--- src/rtl/des_pkg.sv ---
// Shared DES constants for the round engine: state encoding, key-schedule
// shifts, PC-2 / E / P tables (1-based DES bit numbers) and 28-bit rotations.
package des_pkg;

    typedef enum logic [1:0] {IDLE, ROUND, DONE} state_e;

    localparam int SHIFT_SCHEDULE [16] = '{1, 1, 2, 2, 2, 2, 2, 2, 1, 2, 2, 2, 2, 2, 2, 1};

    localparam int PC2_TABLE [48] = '{
        14, 17, 11, 24,  1,  5,  3, 28, 15,  6, 21, 10,
        23, 19, 12,  4, 26,  8, 16,  7, 27, 20, 13,  2,
        41, 52, 31, 37, 47, 55, 30, 40, 51, 45, 33, 48,
        44, 49, 39, 56, 34, 53, 46, 42, 50, 36, 29, 32
    };

    localparam int E_TABLE [48] = '{
        32,  1,  2,  3,  4,  5,  4,  5,  6,  7,  8,  9,
         8,  9, 10, 11, 12, 13, 12, 13, 14, 15, 16, 17,
        16, 17, 18, 19, 20, 21, 20, 21, 22, 23, 24, 25,
        24, 25, 26, 27, 28, 29, 28, 29, 30, 31, 32,  1
    };

    localparam int P_TABLE [32] = '{
        16,  7, 20, 21, 29, 12, 28, 17,  1, 15, 23, 26,  5, 18, 31, 10,
         2,  8, 24, 14, 32, 27,  3,  9, 19, 13, 30,  6, 22, 11,  4, 25
    };

    // Bit 0 is DES bit 1, so a DES left rotation moves bits toward index 0.
    function automatic logic [27:0] rotate_left28(input logic [27:0] x, input logic [1:0] s);
        return (s == 2'd2) ? {x[1:0], x[27:2]} : {x[0], x[27:1]};
    endfunction

    function automatic logic [27:0] rotate_right28(input logic [27:0] x, input logic [1:0] s);
        return (s == 2'd2) ? {x[25:0], x[27:26]} : {x[26:0], x[27]};
    endfunction

endpackage

--- src/rtl/des_f_function.sv ---
// DES round function f(R,K): E expansion, subkey XOR, S1-S8 and P.
// Purely combinational; bit 0 of every vector is DES bit 1.
module des_f_function
    import des_pkg::*;
(
    input  logic [31:0] r,
    input  logic [47:0] k,
    output logic [31:0] f
);

    localparam int SBOX [8][64] = '{
        '{14, 4, 13, 1, 2, 15, 11, 8, 3, 10, 6, 12, 5, 9, 0, 7,
          0, 15, 7, 4, 14, 2, 13, 1, 10, 6, 12, 11, 9, 5, 3, 8,
          4, 1, 14, 8, 13, 6, 2, 11, 15, 12, 9, 7, 3, 10, 5, 0,
          15, 12, 8, 2, 4, 9, 1, 7, 5, 11, 3, 14, 10, 0, 6, 13},
        '{15, 1, 8, 14, 6, 11, 3, 4, 9, 7, 2, 13, 12, 0, 5, 10,
          3, 13, 4, 7, 15, 2, 8, 14, 12, 0, 1, 10, 6, 9, 11, 5,
          0, 14, 7, 11, 10, 4, 13, 1, 5, 8, 12, 6, 9, 3, 2, 15,
          13, 8, 10, 1, 3, 15, 4, 2, 11, 6, 7, 12, 0, 5, 14, 9},
        '{10, 0, 9, 14, 6, 3, 15, 5, 1, 13, 12, 7, 11, 4, 2, 8,
          13, 7, 0, 9, 3, 4, 6, 10, 2, 8, 5, 14, 12, 11, 15, 1,
          13, 6, 4, 9, 8, 15, 3, 0, 11, 1, 2, 12, 5, 10, 14, 7,
          1, 10, 13, 0, 6, 9, 8, 7, 4, 15, 14, 3, 11, 5, 2, 12},
        '{7, 13, 14, 3, 0, 6, 9, 10, 1, 2, 8, 5, 11, 12, 4, 15,
          13, 8, 11, 5, 6, 15, 0, 3, 4, 7, 2, 12, 1, 10, 14, 9,
          10, 6, 9, 0, 12, 11, 7, 13, 15, 1, 3, 14, 5, 2, 8, 4,
          3, 15, 0, 6, 10, 1, 13, 8, 9, 4, 5, 11, 12, 7, 2, 14},
        '{2, 12, 4, 1, 7, 10, 11, 6, 8, 5, 3, 15, 13, 0, 14, 9,
          14, 11, 2, 12, 4, 7, 13, 1, 5, 0, 15, 10, 3, 9, 8, 6,
          4, 2, 1, 11, 10, 13, 7, 8, 15, 9, 12, 5, 6, 3, 0, 14,
          11, 8, 12, 7, 1, 14, 2, 13, 6, 15, 0, 9, 10, 4, 5, 3},
        '{12, 1, 10, 15, 9, 2, 6, 8, 0, 13, 3, 4, 14, 7, 5, 11,
          10, 15, 4, 2, 7, 12, 9, 5, 6, 1, 13, 14, 0, 11, 3, 8,
          9, 14, 15, 5, 2, 8, 12, 3, 7, 0, 4, 10, 1, 13, 11, 6,
          4, 3, 2, 12, 9, 5, 15, 10, 11, 14, 1, 7, 6, 0, 8, 13},
        '{4, 11, 2, 14, 15, 0, 8, 13, 3, 12, 9, 7, 5, 10, 6, 1,
          13, 0, 11, 7, 4, 9, 1, 10, 14, 3, 5, 12, 2, 15, 8, 6,
          1, 4, 11, 13, 12, 3, 7, 14, 10, 15, 6, 8, 0, 5, 9, 2,
          6, 11, 13, 8, 1, 4, 10, 7, 9, 5, 0, 15, 14, 2, 3, 12},
        '{13, 2, 8, 4, 6, 15, 11, 1, 10, 9, 3, 14, 5, 0, 12, 7,
          1, 15, 13, 8, 10, 3, 7, 4, 12, 5, 6, 11, 0, 14, 9, 2,
          7, 11, 4, 1, 9, 12, 14, 2, 0, 6, 10, 13, 15, 3, 5, 8,
          2, 1, 14, 7, 4, 10, 8, 13, 15, 12, 9, 0, 3, 5, 6, 11}
    };

    logic [47:0] e;
    logic [47:0] x;
    logic [31:0] s_out;

    for (genvar j = 0; j < 48; j++) begin : g_expand
        assign e[j] = r[E_TABLE[j] - 1];
    end

    assign x = e ^ k;

    // Six-bit group: first bit and last bit pick the row, middle four the column;
    // the first S-box output bit is the MSB of the table value.
    for (genvar g = 0; g < 8; g++) begin : g_sbox
        logic [5:0] six;
        logic [3:0] val;
        assign six = x[6*g +: 6];
        assign val = 4'(SBOX[g][{six[0], six[5], six[1], six[2], six[3], six[4]}]);
        assign s_out[4*g +: 4] = {val[0], val[1], val[2], val[3]};
    end

    for (genvar j = 0; j < 32; j++) begin : g_perm
        assign f[j] = s_out[P_TABLE[j] - 1];
    end

endmodule

--- src/rtl/des_round_engine.sv ---
// Iterative DES Feistel core: one round per clock, subkeys derived on the fly
// from rotating C/D registers; returns the swapped preoutput {L16,R16}.
module des_round_engine
    import des_pkg::*;
#(
    parameter int NUM_ROUNDS = 16
) (
    input  logic        clk,
    input  logic        rst_n,
    input  logic        in_valid,
    output logic        in_ready,
    input  logic [63:0] in_block,
    input  logic [55:0] in_key,
    input  logic        in_decrypt,
    output logic        out_valid,
    input  logic        out_ready,
    output logic [63:0] last_round_output,
    output logic [3:0]  round_idx
);

    localparam logic [3:0] LAST_IDX = 4'(NUM_ROUNDS - 1);

    state_e      state_q, state_d;
    logic [31:0] l_q, r_q;
    logic [27:0] c_q, d_q;
    logic        mode_q;
    logic [3:0]  count_q;
    logic [63:0] result_q;

    logic        accept, round_en, last_round;
    logic [3:0]  dec_idx;
    logic [1:0]  shift_amt;
    logic [27:0] c_k, d_k;
    logic [47:0] subkey;
    logic [31:0] f_out, r_next;

    // A transfer happens on any edge where valid and ready are both high; input
    // is taken only in IDLE, and the result is held in DONE until out_ready.
    always_comb begin
        state_d    = state_q;
        in_ready   = 1'b0;
        out_valid  = 1'b0;
        round_idx  = 4'd0;
        accept     = 1'b0;
        round_en   = 1'b0;
        last_round = 1'b0;
        case (state_q)
            IDLE: begin
                in_ready = 1'b1;
                if (in_valid) begin
                    accept  = 1'b1;
                    state_d = ROUND;
                end
            end
            ROUND: begin
                round_en  = 1'b1;
                round_idx = count_q;
                if (count_q == LAST_IDX) begin
                    last_round = 1'b1;
                    state_d    = DONE;
                end
            end
            DONE: begin
                out_valid = 1'b1;
                round_idx = LAST_IDX;
                if (out_ready) state_d = IDLE;
            end
            default: state_d = IDLE;
        endcase
    end

    always_ff @(posedge clk or negedge rst_n) begin
        if (!rst_n) state_q <= IDLE;
        else        state_q <= state_d;
    end

    // Decrypt walks the schedule backwards: round 1 uses C0/D0 unrotated.
    assign dec_idx = 4'(5'd16 - {1'b0, count_q});

    always_comb begin
        shift_amt = mode_q ? 2'(SHIFT_SCHEDULE[dec_idx]) : 2'(SHIFT_SCHEDULE[count_q]);
        c_k = rotate_left28(c_q, shift_amt);
        d_k = rotate_left28(d_q, shift_amt);
        if (mode_q) begin
            if (count_q == 4'd0) begin
                c_k = c_q;
                d_k = d_q;
            end else begin
                c_k = rotate_right28(c_q, shift_amt);
                d_k = rotate_right28(d_q, shift_amt);
            end
        end
    end

    for (genvar j = 0; j < 48; j++) begin : g_pc2
        if (PC2_TABLE[j] <= 28) begin : g_c
            assign subkey[j] = c_k[PC2_TABLE[j] - 1];
        end else begin : g_d
            assign subkey[j] = d_k[PC2_TABLE[j] - 29];
        end
    end

    des_f_function u_f (
        .r (r_q),
        .k (subkey),
        .f (f_out)
    );

    assign r_next = l_q ^ f_out;

    always_ff @(posedge clk or negedge rst_n) begin
        if (!rst_n) begin
            l_q      <= '0;
            r_q      <= '0;
            c_q      <= '0;
            d_q      <= '0;
            mode_q   <= 1'b0;
            count_q  <= '0;
            result_q <= '0;
        end else if (accept) begin
            l_q     <= in_block[31:0];
            r_q     <= in_block[63:32];
            c_q     <= in_key[27:0];
            d_q     <= in_key[55:28];
            mode_q  <= in_decrypt;
            count_q <= '0;
        end else if (round_en) begin
            l_q <= r_q;
            r_q <= r_next;
            c_q <= c_k;
            d_q <= d_k;
            if (last_round) result_q <= {r_q, r_next};
            else            count_q  <= count_q + 4'd1;
        end
    end

    assign last_round_output = result_q;

endmodule

--- config.mk ---
export PLATFORM = asap7
export DESIGN_NAME = des_round_engine
export DESIGN_NICKNAME = d
export VERILOG_FILES = /design/src/rtl/des_pkg.sv /design/src/rtl/des_f_function.sv /design/src/rtl/des_round_engine.sv
export SDC_FILE = /design/constraint.sdc
export NUM_CORES = 1
export LEC_CHECK = 0
export BUFFER_PORTS_ARGS = -buffer_cell BUFx2_ASAP7_75t_R
export CORE_MARGIN = 1
export CORE_UTILIZATION = 50
export CORNER = BC
export CTS_CLUSTER_DIAMETER = 5
export DETAILED_ROUTE_END_ITERATION = 7
export GPL_ROUTABILITY_DRIVEN = 0
export PLACE_DENSITY_LB_ADDON = 0.3
export RECOVER_POWER = 100
export SYNTH_ARGS = -nofsm -noshare
export SYNTH_HDL_FRONTEND = slang
export SYNTH_HIERARCHICAL = 1
export SYNTH_MINIMUM_KEEP_SIZE = 0
export SYNTH_SLANG_ARGS = --single-unit
--- constraint.sdc ---
# times in ps, capacitances in fF
create_clock -name clk -period 1165 [get_ports clk]
set_clock_uncertainty 10 [all_clocks]
set_input_delay 291.25 -clock clk [delete_from_list [all_inputs] [get_ports clk]]
set_output_delay 291.25 -clock clk [all_outputs]
set_load 1 [all_outputs]
==> summary.txt, run 1 <==
Outcome
  • Status: complete, but fails checks
  • Failing checks: max-capacitance violations, max-slew violations

Logic synthesis
  • Part of the Yosys area used for sequential elements: between 20% and 30%
  • Combined area of all synthesized cells: 286 sq um
  • Portion of synthesized cell area occupied by the leading cell type: between 20 and 30%
  • Area leader, netlist: DFFASRHQNx1
  • Mean instance size in the synthesized netlist: approximately 0.13 sq um
  • Count of warnings emitted by yosys: 33
  • Top area cells in the synthesized netlist: DFFASRHQNx1, AO21x1, XNOR2x2
  • Flop and latch count out of synthesis: between 150 and 200
  • Post-synthesis async set-or-reset flop share: 100%
  • Yosys cell types: 47
  • Synthesized instance count: 2,230
  • Synth top cells by count: AO21x1, DFFASRHQNx1, BUFx2, INVx1, OA211x2
  • Most repeated cell in the gate-level netlist after synthesis: AO21x1
  • Top_reg_cell synth: DFFASRHQNx1

Routing
  • Drt initial violations: about 1,100
  • Detailed Route WL: between 8000 and 9000 microns
  • DRT Pass-1 Iters: 6
  • Final antenna-violating net count: 0
  • Avg WL per Cell: 3.09 microns
  • Number of remaining DRC errors: 0
  • Via-to-Cell Ratio: between 9 and 10
  • Vias: approximately 24,000

Clock tree
  • TritonCTS clock tree: done
  • Hold buffers post-CTS: 0
  • Setup fix buffers added after clock tree synthesis: 0
  • Number of levels in the clock H-tree: 4
  • Reg clk slew, reported paths: ~15 ps
  • # resized after CTS: 0
  • Number of clock buffers inserted by TritonCTS: 17
  • Clock Tree Buf Depth: 2
  • Clock insertion delay at the later pin of the skew report: between 60 and 70 ps
  • Buffer type at the clock tree root: BUFx8
  • Number of sinks handled by clock tree synthesis: about 190

Layout
  • Total number of nets in the final design: around 2,500
  • Final antenna diode count: 0
  • Filler cells: just under 3,000
  • Layout area overhead: 6.01%
  • Final core area utilization: between 50% and 60%
  • Share of cells above drive strength 1: approximately a third

Global route
  • Wire length of the first global-routing pass: around 12,000 microns
  • Number of global-route vias before repair: around 21,000
  • Global Route Usage Sum: around 14%
  • Largest net degree at the start of global routing: 84
  • Global-route congestion overflow total: 0

Critical path
  • Critical-path maximum fanout: between 70 and 80
  • Reg2reg start: count_q[2]
  • Endpoint of the worst register-to-register path: r_q[25]
  • Type of element launching the critical path: flop
  • Worst reg-to-reg path cell count: 15
  • Crit path arrival time: 765 ps
  • Type of the worst setup path: flop to flop
  • Critical path launch point: count_q[2]
  • R2R setup slack: 435 ps
  • Required time reported for the critical path endpoint: 1200 ps
  • Kind of capture point of the worst setup path: flop

Die
  • Core Footprint: about 570 sq um
  • Vertical die dimension: 25.9 microns
  • Die X: 25.9 microns
  • Die Area: approximately 670 sq um
  • I/O pin total: between 150 and 200
  • # rows: 88
  • Initial core utilization: 50.4%

STA
  • Maximum achievable frequency: about 1400 MHz
  • Setup repair after global routing missed its margin: false
  • Setup violators final: 0
  • Max_slew headroom: -43.4%
  • Final critical-path setup slack: roughly 440 ps
  • Period utilisation layout: 62.7%
  • Number of max-slew violations in the final report: roughly 150
  • Final hold violations: 0
  • Total negative slack for setup checks: 0 ps
  • Minimum clock period: 730 ps
  • Slew @ Worst Pin: 459 ps

Hold path
  • Worst-case hold path end point: d_q[25]
  • Path category of the worst min-delay check: flop to flop
  • Hold path start: d_q[25]
  • Instance count along the most critical hold path: 1

Place
  • PortBufs: 194
  • Worst slack, placed: slightly above 500 ps
  • Detailed Place HPWL: approximately 5400 microns

Flow run
  • Total of max-cap violations: 2
layout by cell type, fill, tap and decap left out, types with 10 or more instances in the layout:
cell type    instances
INVx1              157
AO221x1             99
BUFx16f             16
OA211x2            118
NAND2x1             82
OR4x1               18
DFFASRHQNx1        191
XNOR2x1             11
TIEHIx1            191
OAI21x1             44
AO21x1             349
XOR2x2              48
AOI221x1            25
OR2x2               32
OA222x2             19
AO22x1              21
AO31x2              24
AND2x2             111
XNOR2x2            101
NOR2x1              48
OAI22x1             13
AO32x1              87
BUFx2              202
OA21x2             111
AO222x2             23
AOI211x1            10
OR3x1               65
AOI22x1             20
AOI21x1             29
AND3x1              88
per-layer routing:
layer / wire length, microns / part of all wire (%) / up-vias / track usage [%]
M3: 3820 / 48 / 2657 / 27.1
M2: 2620 / 33 / 13100 / 33.3
M6: 0 / 0 / 0 / 0
M7: 0 / 0 / - / 0
M1: - / - / 8445 / -
M4: 1350 / 17 / 207 / 5.08
M5: 234 / 2.9 / 2 / 3.06
area by class of cell:
class	instances	area, sq um	share of cell area, %
Clock buffer	20	5.89	1.94
Clock inverter	12	2.57	0.847
Inverter	158	6.93	2.29
Multi-Input combinational cell	1639	187	61.6
Sequential cell	191	72.4	23.9
Tap cell	176	5.13	1.69
Tie cell	191	8.35	2.76
Timing Repair Buffer	206	15.1	4.98
logic make-up after synthesis:
kind of cell | count (synthesis) | share of synthesized area, %
other cells | 1 | 0.0153
xor+xnor | 160 | 9.03
simple gates | 469 | 14.8
buf+inv | 399 | 9.33
compound gates | 1005 | 41.2
fa+ha+maj | 5 | 0.230
flops | 191 | 25.3
critical path, stage by stage (launching register included):
cell         delay (ps)
DFFASRHQNx1          40
BUFx2                82
NOR2x1              143
AO21x1              127
AND2x2               44
OR3x1                22
NAND2x1              17
XNOR2x2              44
OR3x1                26
OA21x2               13
OA211x2              21
OR3x1                19
OA211x2              27
XNOR2x2              22
AO32x1               17
AO21x1               13
through the flow:
stage | cell area (sq um) | instances | hold WS (ps)
after detailed placement | 295 | 2561 | 35.2
after floorplan | 294 | 2420 | 31.3
after global routing | 303 | 2593 | 36.7
final | 303 | 2593 | 36.3
after global placement | 295 | 2561 | 34.6
after CTS | 303 | 2593 | 35.4
worst max-delay path by stage:
stage | to | slack [ps] | cells past startpoint
floorplan | d_q[6] | 699 | 7
global placement | r_q[25] | 508 | 15
finish | r_q[25] | 435 | 15
CTS | r_q[25] | 495 | 15
detailed placement | r_q[25] | 504 | 15
global route | r_q[25] | 426 | 15
registers in the layout, indices dropped and copies added, names as in the netlist:
name and cells:
last_round_output 64, l_q 32, r_q 32, c_q 28
d_q 28, count_q 4, state_q 2, mode_q 1
Power of run 1 is left out: the tool's default activity adds up to more than one toggle a clock period on the data nets, which glitch-free logic cannot reach.
==> inputs of run 2 (changes only) <==
Clock period 1165 ps to 760 ps, I/O delays scaled along.
==> run 2 against run 1 <==
  * The flow still finishes with violations (max-capacitance violations, max-slew violations)
  * Count of clock-buffer cells in the layout fell by 1
  * Utilization rose by 0.24 points
  * Via count shrank 0.80%
  * Die area is the same
  * Final area increased by 0.45%
  * Register-to-register slack lost 290 ps
  * First-iteration DRC count increased by 1.7%
  * Hold slack got worse by 0.87 ps
  * Wire length grew 0.52%
  * Global-route usage about the same
  * Critical endpoint is now r_q[19]
==> summary.txt, run 2 (same netlist as run 1, synthesis figures left out) <==
Layout
  • Storage cell area: 72.4 sq um (unchanged)
  • Filler cells: 2,970 (+2.1%)
  • Final antenna diode count: 0 (unchanged)
  • Final core area utilization: 53.7% (+0.24 points)
  • Share of cells above drive strength 1: 35.6% (+0.27 points)
  • Layout area overhead: 6.49%
  • Multi-input gate area in the final layout: 187 sq um (unchanged)
  • Leading cell type in the layout, fill and taps excluded: AO21x1
  • Post-Layout Inst Area: 304 sq um (+0.45%)
  • Flip-flop count of the largest register after layout: 64 (unchanged)
  • Leading cell types in the layout, fill and taps excluded: AO21x1, BUFx2, DFFASRHQNx1, TIEHIx1, INVx1
  • Total number of nets in the final design: 2,539 (+0.40%)

Routing
  • DRT Pass-1 Iters: 6 (unchanged)
  • Via-to-Cell Ratio: 9.29 (-1.2%)
  • Number of remaining DRC errors: 0 (unchanged)
  • Avg WL per Cell: 3.10 microns (+0.14%)
  • Drt initial violations: 1,086 (+1.7%)
  • Vias: 24,200 (-0.80%)
  • Detailed Route WL: 8060 microns (+0.52%)
  • Final antenna-violating net count: 0 (unchanged)

STA
  • Max_slew headroom: -53.0% (-9.7 points)
  • Period utilisation layout: 80.6% (+18 points)
  • Total negative slack for setup checks: 0 ps (unchanged)
  • Number of max-slew violations in the final report: 160 (+5.3%)
  • Setup repair after global routing missed its margin: false
  • Final hold violations: 0 (unchanged)
  • Setup violators final: 0 (unchanged)
  • Minimum clock period: 612 ps (-118 ps)
  • Slew @ Worst Pin: 490 ps (+30.9 ps)
  • Maximum achievable frequency: 1630 MHz (+19%)

Critical path
  • Type of element launching the critical path: flop
  • Kind of capture point of the worst setup path: flop
  • Critical-path maximum fanout: 52 (-30%)
  • Worst reg-to-reg path cell count: 16 (+1)
  • Crit path arrival time: 657 ps (-107 ps)
  • Type of the worst setup path: flop to flop
  • Required time reported for the critical path endpoint: 805 ps (-395 ps)

Clock tree
  • TritonCTS clock tree: done
  • Number of sinks handled by clock tree synthesis: 191 (unchanged)
  • Number of levels in the clock H-tree: 4 (unchanged)
  • Setup fix buffers added after clock tree synthesis: 0 (unchanged)
  • # resized after CTS: 0 (unchanged)
  • Clock Tree Buf Depth: 2 (unchanged)
  • Reg clk slew, reported paths: 14 ps (about the same)
  • Number of clock buffers inserted by TritonCTS: 17 (unchanged)
  • Buffer type at the clock tree root: BUFx8
  • Clock insertion delay at the later pin of the skew report: 65 ps (about the same)
  • Hold buffers post-CTS: 0 (unchanged)

Global route
  • Global-route congestion overflow total: 0 (unchanged)
  • Number of global-route vias before repair: 20,800 (+0.79%)
  • Wire length of the first global-routing pass: 11,900 microns (+0.13%)
  • Global Route Usage Sum: 14.0% (about the same)
  • Largest net degree at the start of global routing: 106 (+26%)

Die
  • Initial core utilization: 50.4% (unchanged)
  • Vertical die dimension: 25.9 microns (unchanged)
  • Core Footprint: 567 sq um (unchanged)
  • I/O pin total: 195 (unchanged)
  • Die X: 25.9 microns (unchanged)
  • Die Area: 671 sq um (unchanged)
  • # rows: 88 (unchanged)

Hold path
  • Instance count along the most critical hold path: 1 (unchanged)
  • Path category of the worst min-delay check: flop to flop

Place
  • Detailed Place HPWL: 5490 microns (+2.1%)
  • PortBufs: 194 (unchanged)
  • Post-placement cell area: 296 sq um (+0.33%)

Flow run
  • Total of max-cap violations: 2 (unchanged)

Outcome
  • Status: complete, but fails checks
  • Failing checks: max-capacitance violations, max-slew violations
run 2: final cells by class:
cell class	instances	area share (%)
tap	176	1.69
inverter	158	2.28
clock inverter	13	1.05
clock buffer	19	1.90
sequential	191	23.8
tie	191	2.74
timing repair buffer	216	5.23
multi-input combinational	1639	61.3
run 2: final timing paths:
check,from,endpoint,slack (ps)
max,count_q[3],r_q[19],148
min,d_q[25],d_q[25],35
max reg2reg,count_q[3],r_q[19],148
min reg2reg,d_q[25],d_q[25],35
max in group asynchronous,rst_n,last_round_output[24],281
min in group asynchronous,rst_n,c_q[17],170
run 2: worst max-delay path, cell delays in order, from the launching register on:
cell and delay [ps]:
DFFASRHQNx1 39, BUFx2 52, NOR2x1 24, BUFx2 61
AO21x1 83, BUFx2 51, AO21x1 24, OAI22x1 18
XOR2x2 44, XNOR2x2 31, AO21x1 14, AO32x1 21
OR3x1 23, OAI21x1 8, XNOR2x2 28, AO32x1 23
AO21x1 16
run 2: metal layers:
metal	vias up	GRT usage, %	routed length, microns
M1	8462	-	-
M2	13000	32.9	2630
M3	2462	27.7	3900
M4	251	4.78	1290
M5	5	3.03	232
M6	0	0	4
M7	-	0	0
run 2: metrics by stage:
| stage | instances | hold WS (ps) | worst slack (ps) |
|---|---|---|---|
| 2_1_floorplan | 2420 | 31.3 | 345 |
| 3_3_place_gp | 2570 | 34.2 | 220 |
| 3_5_place_dp | 2570 | 34.8 | 214 |
| 4_1_cts | 2602 | 34.9 | 211 |
| 5_1_grt | 2603 | 36.0 | 142 |
| 6_report | 2603 | 35.5 | 148 |
Power of run 2 is left out for the same reason.
==> inputs of run 3 (changes only) <==
Clock period 760 ps to 600 ps, I/O delays scaled along.
==> run 3 against run 2 <==
  * The run still ends with max-capacitance violations, max-slew violations unresolved
  * Wire length rose by 0.35%
  * Count of clock-buffer cells in the layout did not move
  * Critical path depth fell by 1
  * Non-clock buffer count rose by 11
  * Largest cell class unchanged
==> summary.txt, run 3 (same netlist as run 1, synthesis figures left out) <==
Place
  • PortBufs: 194 (unchanged)
  • Number of placed instances with taps included: 2,582 (+0.47%)
  • Detailed Place HPWL: 5560 microns (+1.4%)

Clock tree
  • Hold buffers post-CTS: 0 (unchanged)
  • Number of clock buffers inserted by TritonCTS: 17 (unchanged)
  • Clock insertion delay at the later pin of the skew report: 69 ps (+3 ps)
  • TritonCTS clock tree: done
  • Buffer type at the clock tree root: BUFx8
  • Setup fix buffers added after clock tree synthesis: 0 (unchanged)
  • # resized after CTS: 0 (unchanged)
  • Number of levels in the clock H-tree: 4 (unchanged)
  • Clock Tree Buf Depth: 2 (unchanged)
  • Number of sinks handled by clock tree synthesis: 191 (unchanged)
  • Reg clk slew, reported paths: 12 ps (about the same)

Layout
  • Total number of nets in the final design: 2,550 (+0.43%)
  • Final cell count without fillers: 2,614 (+0.42%)
  • Leading cell types in the layout, fill and taps excluded: AO21x1, BUFx2, DFFASRHQNx1, TIEHIx1, INVx1
  • Flip-flop count of the largest register after layout: 64 (unchanged)
  • Share of cells above drive strength 1: 35.8% (+0.25 points)
  • Leading cell type in the layout, fill and taps excluded: AO21x1
  • Layout area overhead: 6.61%
  • Final antenna diode count: 0 (unchanged)
  • Final core area utilization: 53.7% (+0.062 points)

Die
  • # rows: 88 (unchanged)
  • I/O pin total: 195 (unchanged)
  • Core Footprint: 567 sq um (unchanged)
  • Die Area: 671 sq um (unchanged)
  • Die X: 25.9 microns (unchanged)
  • Vertical die dimension: 25.9 microns (unchanged)
  • Initial core utilization: 50.4% (unchanged)

STA
  • Period utilisation layout: 92.5% (+12 points)
  • Slew @ Worst Pin: 368 ps (-122 ps)
  • Total negative slack for setup checks: 0 ps (unchanged)
  • Number of max-slew violations in the final report: 124 (-23%)
  • Final hold violations: 0 (unchanged)
  • Final hold slack: 38.4 ps (+2.91 ps)
  • Setup violators final: 0 (unchanged)
  • Minimum clock period: 555 ps (-57.5 ps)
  • Maximum achievable frequency: 1800 MHz (+10%)
  • Max_slew headroom: -15.0% (+38 points)
  • Setup repair after global routing missed its margin: false

Routing
  • Final antenna-violating net count: 0 (unchanged)
  • Number of remaining DRC errors: 0 (unchanged)
  • Via-to-Cell Ratio: 9.39 (+1.0%)
  • Drt initial violations: 1,026 (-5.5%)
  • Detailed Route WL: 8090 microns (+0.35%)
  • Vias: 24,500 (+1.4%)
  • DRT Pass-1 Iters: 4 (-2)
  • Avg WL per Cell: 3.09 microns (about the same)

Flow run
  • Total of max-cap violations: 1 (-1)

Global route
  • Global Route Usage Sum: 14.1% (+0.10 points)
  • Number of global-route vias before repair: 20,900 (+0.34%)
  • Wire length of the first global-routing pass: 12,000 microns (+0.73%)
  • Largest net degree at the start of global routing: 90 (-15%)
  • Global-route congestion overflow total: 0 (unchanged)

Critical path
  • Critical-path maximum fanout: 29 (-44%)
  • R2R setup slack: 45 ps (-102 ps)
  • Type of element launching the critical path: flop
  • Required time reported for the critical path endpoint: 645 ps (-160 ps)
  • Crit path arrival time: 600 ps (-57 ps)
  • Type of the worst setup path: flop to flop
  • Kind of capture point of the worst setup path: flop

Outcome
  • Status: complete, but fails checks
  • Failing checks: max-capacitance violations, max-slew violations

Hold path
  • Path category of the worst min-delay check: flop to flop
==> run 3: final timing paths <==
check,startpoint,endpoint,depth (start not counted)
hold reg to reg,last_round_output[52],last_round_output[52],2
setup / recovery,count_q[0],r_q[13],15
max in group asynchronous,rst_n,l_q[19],2
hold / removal,last_round_output[52],last_round_output[52],2
setup reg to reg,count_q[0],r_q[13],15
min in group asynchronous,rst_n,c_q[9],1
==> run 3: per-layer routing <==
layer | track usage [%] | vias up | wire [microns]
M7 | 0 | - | 0
M6 | 0 | 0 | 1
M5 | 2.69 | 2 | 204
M4 | 5.39 | 219 | 1300
M3 | 27.8 | 2634 | 3910
M2 | 33.1 | 13200 | 2680
M1 | - | 8486 | -
==> run 3: stage by stage <==
stage               worst slack (ps)  area, sq um
global route                    34.8          305
CTS                             81.1          305
finish                          45.1          305
floorplan                        185          294
global placement                92.9          297
detailed placement              86.6          297
==> run 3: cell type report <==
class | count | area [sq um]
clock buffers | 19 | 5.61
clock inverters | 13 | 2.46
fillers | 2925 | 262
inverters | 158 | 6.93
multi-input cells | 1639 | 187
flip-flops and latches | 191 | 72.4
well taps | 176 | 5.13
tie cells | 191 | 8.35
repair buffers | 227 | 17.2
==> run 3: critical path: stages, from the launching register on <==
cell and delay (ps):
DFFASRHQNx1 63, BUFx2 51, NAND3x1 33, AO21x2 46
NAND2x1 36, AO222x2 42, OAI21x1 18, XNOR2x1 54
AND2x2 26, XNOR2x2 25, AO222x2 29, AO32x1 24
AOI21x1 11, XNOR2x2 27, AO32x1 23, AO21x1 17
Power of run 3 is left out for the same reason.
